$ cat src/rtl/pcm_capture_if.sv
// Output sample stream of pcm_capture: FIFO head word {ch, data, last} with valid/ready handshake.
interface pcm_capture_if #(
  parameter int WIDTH = 8,
  parameter int CH_W  = 2
);
  logic [WIDTH-1:0] out_data;
  logic [CH_W-1:0]  out_ch;
  logic             out_last;
  logic             out_valid;
  logic             out_ready;

  modport master (output out_data, out_ch, out_last, out_valid, input out_ready);
  modport slave  (input out_data, out_ch, out_last, out_valid, output out_ready);
endinterface

$ cat src/rtl/pcm_capture.sv
// Decimated multi-channel PCM capture into a small FIFO; a word is visible one clock after its push.
// A full FIFO with no pop drops the word and sets sticky overflow; capture timing never stalls.
module pcm_capture #(
  parameter int WIDTH    = 8,
  parameter int CHANNELS = 3,
  parameter int DECIM    = 1131,
  parameter int DEPTH    = 16,
  parameter int SETTLE_W = 20,
  parameter int COUNT_W  = 16
) (
  input  logic                      clk,
  input  logic                      rst_n,
  input  logic                      start,
  input  logic                      abort,
  input  logic [SETTLE_W-1:0]       settle_cycles,
  input  logic [COUNT_W-1:0]        sample_count,
  input  logic [CHANNELS-1:0]       ch_mask,
  input  logic [CHANNELS*WIDTH-1:0] ch_data,
  pcm_capture_if.master             out_if,
  output logic                      busy,
  output logic                      done,
  output logic                      overflow
);
  localparam int CH_W  = (CHANNELS > 1) ? $clog2(CHANNELS) : 1;
  localparam int DEC_W = (DECIM > 1) ? $clog2(DECIM) : 1;
  localparam int PTR_W = (DEPTH > 1) ? $clog2(DEPTH) : 1;
  localparam int CNT_W = PTR_W + 1;

  typedef enum logic [1:0] {IDLE, SETTLE, CAPTURE, FLUSH} state_t;
  typedef struct packed {
    logic [CH_W-1:0]  ch;
    logic [WIDTH-1:0] dat;
    logic             last;
  } word_t;

  state_t                    state;
  logic                      init_q;
  logic [SETTLE_W-1:0]       settle_q, settle_cnt;
  logic [COUNT_W-1:0]        count_q, frame_cnt;
  logic [CHANNELS-1:0]       mask_q, pend_q;
  logic [DEC_W-1:0]          dec_cnt;
  logic [CHANNELS*WIDTH-1:0] frame_q;

  word_t                     mem [DEPTH];
  logic [PTR_W-1:0]          wr_ptr, rd_ptr;
  logic [CNT_W-1:0]          fifo_cnt;
  word_t                     head;

  logic                      frame_start, has_word, frame_end, final_frame;
  logic [CHANNELS-1:0]       cur_pend, rest;
  logic [CHANNELS*WIDTH-1:0] cur_frame;
  logic [CH_W-1:0]           sel_ch;
  word_t                     push_word;
  logic                      fifo_empty, fifo_full, pop, push_req, push_ok, drop;

  // Slot 0 of a frame serialises straight from live data with the full mask; later slots drain pend_q.
  assign frame_start = (dec_cnt == '0);
  assign cur_pend    = frame_start ? mask_q : pend_q;
  assign cur_frame   = frame_start ? ch_data : frame_q;

  always_comb begin
    sel_ch = '0;
    for (int i = CHANNELS - 1; i >= 0; i--)
      if (cur_pend[i]) sel_ch = CH_W'(i);
  end

  assign rest        = cur_pend & ~(CHANNELS'(1) << sel_ch);
  assign has_word    = |cur_pend;
  assign frame_end   = (frame_start || has_word) && (rest == '0);
  assign final_frame = (frame_cnt == count_q - COUNT_W'(1));

  assign push_word.ch   = sel_ch;
  assign push_word.dat  = cur_frame[int'(sel_ch)*WIDTH +: WIDTH];
  assign push_word.last = final_frame && (rest == '0);

  assign fifo_empty = (fifo_cnt == '0);
  assign fifo_full  = (fifo_cnt == CNT_W'(DEPTH));
  assign pop        = !fifo_empty && out_if.out_ready;
  assign push_req   = (state == CAPTURE) && has_word && !abort;
  assign push_ok    = push_req && (!fifo_full || pop);
  assign drop       = push_req && fifo_full && !pop;

  assign head              = mem[rd_ptr];
  assign out_if.out_valid  = !fifo_empty;
  assign out_if.out_data   = fifo_empty ? '0 : head.dat;
  assign out_if.out_ch     = fifo_empty ? '0 : head.ch;
  assign out_if.out_last   = !fifo_empty && head.last;
  assign busy              = (state != IDLE);

  always_ff @(posedge clk) begin
    if (push_ok) mem[wr_ptr] <= push_word;
  end

  always_ff @(posedge clk or negedge rst_n) begin
    if (!rst_n) begin
      wr_ptr   <= '0;
      rd_ptr   <= '0;
      fifo_cnt <= '0;
    end else if (abort) begin
      wr_ptr   <= '0;
      rd_ptr   <= '0;
      fifo_cnt <= '0;
    end else begin
      if (push_ok) wr_ptr <= wr_ptr + PTR_W'(1);
      if (pop)     rd_ptr <= rd_ptr + PTR_W'(1);
      case ({push_ok, pop})
        2'b10:   fifo_cnt <= fifo_cnt + CNT_W'(1);
        2'b01:   fifo_cnt <= fifo_cnt - CNT_W'(1);
        default: fifo_cnt <= fifo_cnt;
      endcase
    end
  end

  always_ff @(posedge clk or negedge rst_n) begin
    if (!rst_n) begin
      state      <= IDLE;
      init_q     <= 1'b0;
      settle_q   <= '0;
      settle_cnt <= '0;
      count_q    <= '0;
      frame_cnt  <= '0;
      mask_q     <= '0;
      pend_q     <= '0;
      dec_cnt    <= '0;
      frame_q    <= '0;
      done       <= 1'b0;
      overflow   <= 1'b0;
    end else begin
      init_q <= 1'b1;
      done   <= 1'b0;
      if (drop) overflow <= 1'b1;
      if (abort) begin
        state <= IDLE;
      end else begin
        case (state)
          IDLE: if (start && init_q) begin
            settle_q   <= settle_cycles;
            count_q    <= sample_count;
            mask_q     <= ch_mask;
            overflow   <= 1'b0;
            settle_cnt <= '0;
            frame_cnt  <= '0;
            dec_cnt    <= '0;
            pend_q     <= '0;
            state      <= SETTLE;
          end
          SETTLE: begin
            if (settle_cnt == settle_q) state <= (count_q == '0) ? FLUSH : CAPTURE;
            else                        settle_cnt <= settle_cnt + SETTLE_W'(1);
          end
          CAPTURE: begin
            if (frame_start) frame_q <= ch_data;
            pend_q  <= rest;
            dec_cnt <= (dec_cnt == DEC_W'(DECIM - 1)) ? '0 : dec_cnt + DEC_W'(1);
            if (frame_end) begin
              if (final_frame) state <= FLUSH;
              else             frame_cnt <= frame_cnt + COUNT_W'(1);
            end
          end
          FLUSH: if (fifo_empty) begin
            done  <= 1'b1;
            state <= IDLE;
          end
          default: state <= IDLE;
        endcase
      end
    end
  end
endmodule
$ cat src/flat_wrapper.sv
// flat-port wrapper written by rule: the top's interface ports become plain ports
module pcm_capture_flat 
#(
  parameter int WIDTH    = 8,
  parameter int CHANNELS = 3,
  parameter int DECIM    = 1131,
  parameter int DEPTH    = 16,
  parameter int SETTLE_W = 20,
  parameter int COUNT_W  = 16
)
  (clk, rst_n, start, abort, settle_cycles, sample_count, ch_mask, ch_data, busy, done, overflow, out_if_out_data, out_if_out_ch, out_if_out_last, out_if_out_valid, out_if_out_ready);
  pcm_capture_if #(.WIDTH(WIDTH)) out_if_i ();
  input  logic clk;
  input  logic rst_n;
  input  logic start;
  input  logic abort;
  input  logic [SETTLE_W-1:0] settle_cycles;
  input  logic [COUNT_W-1:0] sample_count;
  input  logic [CHANNELS-1:0] ch_mask;
  input  logic [CHANNELS*WIDTH-1:0] ch_data;
  output logic busy;
  output logic done;
  output logic overflow;
  output wire logic [$bits(out_if_i.out_data)-1:0] out_if_out_data;
  output wire logic [$bits(out_if_i.out_ch)-1:0] out_if_out_ch;
  output wire logic [$bits(out_if_i.out_last)-1:0] out_if_out_last;
  output wire logic [$bits(out_if_i.out_valid)-1:0] out_if_out_valid;
  input wire logic [$bits(out_if_i.out_ready)-1:0] out_if_out_ready;
  assign out_if_out_data = out_if_i.out_data;
  assign out_if_out_ch = out_if_i.out_ch;
  assign out_if_out_last = out_if_i.out_last;
  assign out_if_out_valid = out_if_i.out_valid;
  assign out_if_i.out_ready = out_if_out_ready;
  pcm_capture #(.WIDTH(WIDTH), .CHANNELS(CHANNELS), .DECIM(DECIM), .DEPTH(DEPTH), .SETTLE_W(SETTLE_W), .COUNT_W(COUNT_W)) u_core (.clk(clk), .rst_n(rst_n), .start(start), .abort(abort), .settle_cycles(settle_cycles), .sample_count(sample_count), .ch_mask(ch_mask), .ch_data(ch_data), .out_if(out_if_i), .busy(busy), .done(done), .overflow(overflow));
endmodule
$ cat config.mk
export PLATFORM = ihp-sg13g2
export DESIGN_NAME = pcm_capture_flat
export DESIGN_NICKNAME = d
export VERILOG_FILES = /design/src/rtl/pcm_capture_if.sv /design/src/rtl/pcm_capture.sv /design/src/flat_wrapper.sv
export SDC_FILE = /design/constraint.sdc
export NUM_CORES = 1
export LEC_CHECK = 0
export BUFFER_PORTS_ARGS = -buffer_cell sg13g2_buf_2
export CELL_PAD_IN_SITES_DETAIL_PLACEMENT = 1
export CELL_PAD_IN_SITES_GLOBAL_PLACEMENT = 2
export CORE_ASPECT_RATIO = 1.1
export CORE_UTILIZATION = 48
export CTS_CLUSTER_SIZE = 6
export DETAILED_ROUTE_END_ITERATION = 8
export PLACE_DENSITY = 0.88
export SETUP_SLACK_MARGIN = 0.3
export SYNTH_ARGS = -nofsm -noshare
export SYNTH_HDL_FRONTEND = slang
export SYNTH_SLANG_ARGS = --single-unit
$ cat constraint.sdc
create_clock -name clk -period 3.1 [get_ports clk]
set_clock_uncertainty 0.15 [all_clocks]
set_input_delay 0.62 -clock clk [delete_from_list [all_inputs] [get_ports clk]]
set_output_delay 0.62 -clock clk [all_outputs]
set_load 0.03 [all_outputs]
# After elaboration in Yosys (flattened, before gate mapping)
# Memories as Yosys holds them, arrays and structs flattened.
# Index checks and enable logic that the tools add are counted.
# word_totals
memories	1
word_cells	123
out_inout_bits	15
reg_bits	131
input_bits	68
mem_bits_rw	176
# memory_table
name	depth	width	rd	rd_clocked_by_memory_dff	wr	line_no	source
u_core.mem	16	11	1	0	1	pcm_capture.sv:44	word_t mem [DEPTH];
# op_classes
eq_ne	18
mux	42
reduce_logical	34
add_sub_neg	8
n_shift	2
bitwise	3
# ops
operator	count
two-way mux 16 bit	3
two-way mux 20 bit	2
case mux 20 bit (2 select lines)	1
case mux 16 bit (2 select lines)	1
two-way mux 24 bit	1
variable part select 24 x 6 -> 8 bit	1
two-way mux 11 bit	2
case mux 11 bit (2 select lines)	1
adder 20 x 1 -> 20 bit, second input constant	1
equality test 20 bit	1
two-way mux 2 bit	10
adder 16 x 1 -> 16 bit, second input constant	1
equality test 16 bit	1
logical NOT 16 bit	1
two-way mux 4 bit	4
subtractor 16 x 1 -> 16 bit, second input constant	1
inequality test 3 x 2 -> 1 bit, second input constant	5
adder 11 x 1 -> 11 bit, second input constant	1
equality test 11 bit, second input constant	1
logical NOT 11 bit	1
logical AND 1 bit	10
two-way mux 1 bit	10
case mux 5 bit (2 select lines)	1
AND reduction 5 bit	2
other kinds (28)	44

# Logic depth before layout (Yosys ltp)
# logic_depth
depth_word	13
ltp_mapped	14
depth_no_buf	9

# Worst setup path after synthesis
# Ideal clock, no wire load.
# synth_path
kind	register -> output
start	register u_core.rd_ptr[0]
end	output out_if_out_ch[0]
path_slack_ns	0.767
arrival_ns	1.563
n_path_buf	3
stages_incl_launch_ff	7
required_time_ns	2.330
cell_sequence	dfrbpq_1 -> buf_1 -> buf_1 -> buf_1 -> mux4_1 -> mux4_1 -> and2_1
# synth_via
elab_chain_len	2
# synth_lines
item	line_no	source
start, declared	pcm_capture.sv:45	logic [PTR_W-1:0] wr_ptr, rd_ptr;
start signal, assigned	pcm_capture.sv:105	if (pop) rd_ptr <= rd_ptr + PTR_W'(1);
memory read (16 x 11 bit)	-	
two-way mux 2 bit	pcm_capture.sv:86	assign out_if.out_ch = fifo_empty ? '0 : head.ch;
end, declared	flat_wrapper.sv:25	output wire logic [$bits(out_if_i.out_ch)-1:0] out_if_out_ch;
# Every way passes these cells.

# Final worst setup path
# layout_path
start	register u_core.rd_ptr[0]
end	output out_if_out_data[4]
# layout_via
elab_chain_len	2
# layout_lines
item	line_no	source
memory read (16 x 11 bit)	-	
two-way mux 8 bit	pcm_capture.sv:85	assign out_if.out_data = fifo_empty ? '0 : head.dat;
end, declared	flat_wrapper.sv:24	output wire logic [$bits(out_if_i.out_data)-1:0] out_if_out_data;
# Every way passes these cells.

==> run summary <==
The clock insertion delay at the later pin of the skew report is 340 ps, and the die outline width is 267 microns. Critical path startpoint category: a flop. The core region is 0.0587 sq mm. Minimum clock period: 2670 ps. The share of the synthesized area in the top cell type came out at 0.527.

In the post-synthesis netlist, the cell with the most instances is sg13g2_dfrbpq_1. The run gives 4 as the number of detailed-route iterations in the first pass. Buffers inserted to repair hold after CTS numbered 0. The count of endpoints failing hold in the final timing report is 0.

The clock transition at the registers of the reported paths was 30 ps. The logs give 2330 ps for the worst endpoint required time and 81500 microns for the wire length of the first global-routing pass. The number of antenna diodes in the final layout is 0. The run gives 3 as the total number of H-tree levels. Dividing total power by cell area gives a power density of 315 mW/mm^2. The proportion of synthesized chip area in sequential cells is 0.527. Relative to the synthesized area, the layout overhead comes to 15.5%. The run gives 0.792 as the worst-case headroom to the max-slew limit. The tools report the floorplan die area as 0.0776 sq mm. The number of vias per cell works out to 6.34.

For this block, the initial DRC count from the detailed router was 401. The predominant post-synthesis flop cell is sg13g2_dfrbpq_1. The number of buffer and inverter instances along the worst setup path works out to 3.

At the end of the flow, the number of nets in the layout was 1677. The slack of the worst reg-to-reg path was 570 ps. The slew of the pin with the lowest slew margin came out at 522 ps.

Detail-routed net length per standard cell: 32.1 microns. Among all stages on the critical path, the largest delay is contributed by sg13g2_dfrbpq_1. For the detailed-route DRC error count, the log shows 0. The tools report the upper clock frequency limit as 375 MHz. The final estimated routing congestion in global placement was 0.497; the die outline height was 290 microns. Across the run, the number of max-cap violations was 0. At the worst endpoint, the arrival time is 1900 ps. The fraction of final layout cells sized beyond drive strength 1 was 0.109.

The number of max-fanout violations in the final report is 0. Count of pins over their slew limit: 0. Final routed wirelength across all metal layers: 51800 microns.

The per-instance average area after synthesis is 21.9 sq um. The post-route fraction of the period consumed by the critical path came out at 0.860. Sorting the synthesized cells by how often they occur yields 306 x sg13g2_dfrbpq_1, 249 x sg13g2_mux2_1, 83 x sg13g2_buf_1. By startpoint and endpoint, the worst setup path is classified as reg -> out. The synthesized netlist occupies a cell area of 0.0284 sq mm. The tools report the sum of internal, switching and leakage power as 10.4 mW.

The via count of the first global-routing pass was 11300; the quantity of gates resized following cts was 0. For the synthesis warning total, the log shows 1. The run gives 0.0876 as the global-route usage over all layers. In the final timing run, aggregate negative setup slack is 0 ps. Gate count of the mapped netlist: 1297. The number of setup buffers added after CTS is 0. Across the VDD grid, the largest voltage drop is 3380 uV. The cell family contributing the most delay on the critical path is buffers and inverters.

In this run the worst path has a maximum fanout of 8. Largest net degree at the start of global routing: 9. The final route contains 10200 vias. The analysis attributes to cell leakage a power of 1690 nW. The number of storage elements in the synthesis netlist was 306. The run finished with clean final reports.

The path category of the worst min-delay check is reg -> reg. Global routing finished with a remaining overflow of 0. The tree is rooted in a sg13g2_buf_8. Leading area contributor after synthesis: sg13g2_dfrbpq_1. Buffers placed on the I/O ports in this run total 82. The number of clock buffers added by TritonCTS is 60. The tools report the total of endpoints with negative setup slack in the final report as 0. The tools report the capturing element type of the critical path as an output pin. The placed wire-length estimate after detailed placement came out at 38700 microns. The critical path goes through buf_4, buf_2, mux4_1, mux4_1, and2_1, buf_2. On the worst path, the slowest cell contributes a delay of 320 ps.

TritonCTS built the clock tree. The longest clock path from root to sink contains 3 buffers. The number of nets with antenna violations after detailed routing was 0. During tapcell insertion the tool placed 0 well taps. Total I/O pin count: 83. By area the synthesized netlist is led by sg13g2_dfrbpq_1 53%, sg13g2_mux2_1 16%, sg13g2_mux4_1 8.4%. Setup repair after global routing left no endpoint under its margin. Counting distinct cell types in the post-synthesis netlist gives 38. The run gives 306 as the number of clock sinks seen by CTS.

The initial antenna violation count is 1. The run gives 0.485 as the effective utilization at floorplan. Row generation in the floorplan step produced 67 rows.
[per-layer routing]
layer	vias up	wire [microns]	track usage
Metal5	-	0	0
Metal4	0	636	0
Metal3	103	21200	0.130
Metal2	4771	30000	0.232
Metal1	5346	-	-
[metrics by stage]
| step | utilization | worst slack, ps | instance area, sq um | hold slack [ps] | instances |
|---|---|---|---|---|---|
| 2_1_floorplan | - | 767 | 29700 | 112 | 1473 |
| 3_3_place_gp | 0.513 | 626 | 30100 | 128 | 1545 |
| 3_5_place_dp | 0.513 | 492 | 30100 | 130 | 1545 |
| 4_1_cts | 0.559 | 398 | 32800 | 143 | 1610 |
| 5_1_grt | 0.560 | 313 | 32900 | 160 | 1612 |
| 6_report | 0.560 | 435 | 32900 | 142 | 1612 |
[worst register-to-register path, delay by kind of cell (launching register included)]
family | cells | stage delay [ps]
AO/OA/AOI/OAI | 2 | 560
buffers and inverters | 1 | 270
flip-flops | 1 | 230
multiplexers | 1 | 190
AND/OR/NAND/NOR | 4 | 1010
[registers in the layout, summed over array words and instances (netlist names), 3 cells and up]
register	count
u_core.count_q	16
u_core.dec_cnt	11
u_core.fifo_cnt	5
u_core.frame_cnt	16
u_core.frame_q	24
u_core.mask_q	3
u_core.mem	176
u_core.rd_ptr	4
u_core.settle_cnt	20
u_core.settle_q	20
u_core.wr_ptr	4
[final cells by class]
cell class / instances / area, sq um
clock buffer: 65 / 2750
fill: 3475 / 25800
inverter: 32 / 174
multi-input combinational: 818 / 11900
sequential: 306 / 15000
tie: 177 / 1280
timing repair buffer: 214 / 1750
[final timing paths]
| path | start | end | cells after the start |
|---|---|---|---|
| max | u_core.rd_ptr[0] | out_if_out_data[4] | 6 |
| min | u_core.mem[7][0] | u_core.mem[7][0] | 2 |
| max reg2reg | u_core.count_q[1] | u_core.frame_cnt[15] | 8 |
| min reg2reg | u_core.mem[7][0] | u_core.mem[7][0] | 2 |
| max in group asynchronous | rst_n | u_core.settle_q[9] | 4 |
| min in group asynchronous | rst_n | u_core.settle_cnt[3] | 2 |
[power breakdown]
group	internal [mW]	total, mW	switching [mW]
sequential	5.55	5.65	0.0990
combinational	0.258	0.598	0.340
clock	2.81	4.11	1.29
total	8.62	10.4	1.73
[layout by cell type, fill, tap and decap left out, types with 6 or more instances in the layout]
master,instances
sg13g2_a21oi_1,24
sg13g2_a22oi_1,11
sg13g2_and2_1,28
sg13g2_and4_1,8
sg13g2_buf_1,118
sg13g2_buf_16,56
sg13g2_buf_2,92
sg13g2_buf_8,9
sg13g2_dfrbpq_1,306
sg13g2_inv_1,32
sg13g2_mux2_1,249
sg13g2_mux4_1,63
sg13g2_nand2_1,50
sg13g2_nand2b_1,18
sg13g2_nand3_1,33
sg13g2_nand4_1,18
sg13g2_nor2_1,78
sg13g2_nor2b_1,17
sg13g2_nor3_1,25
sg13g2_nor4_1,13
sg13g2_o21ai_1,81
sg13g2_or2_1,6
sg13g2_or4_1,6
sg13g2_tiehi,177
sg13g2_xnor2_1,40
sg13g2_xor2_1,18
[cells by family (layout without fill, tap and decap cells)]
logic type,Yosys count,count (layout),share of synthesized area
buffers and inverters,172,311,0.0539
xor gates and xnor gates,58,58,0.0296
muxes,314,314,0.245
DFF,306,306,0.527
other,1,177,0.000255
AOI/OAI and AO/OA,125,125,0.0420
and+or+nand+nor,321,321,0.103
Note: power is estimated with default switching activity, not from simulation.
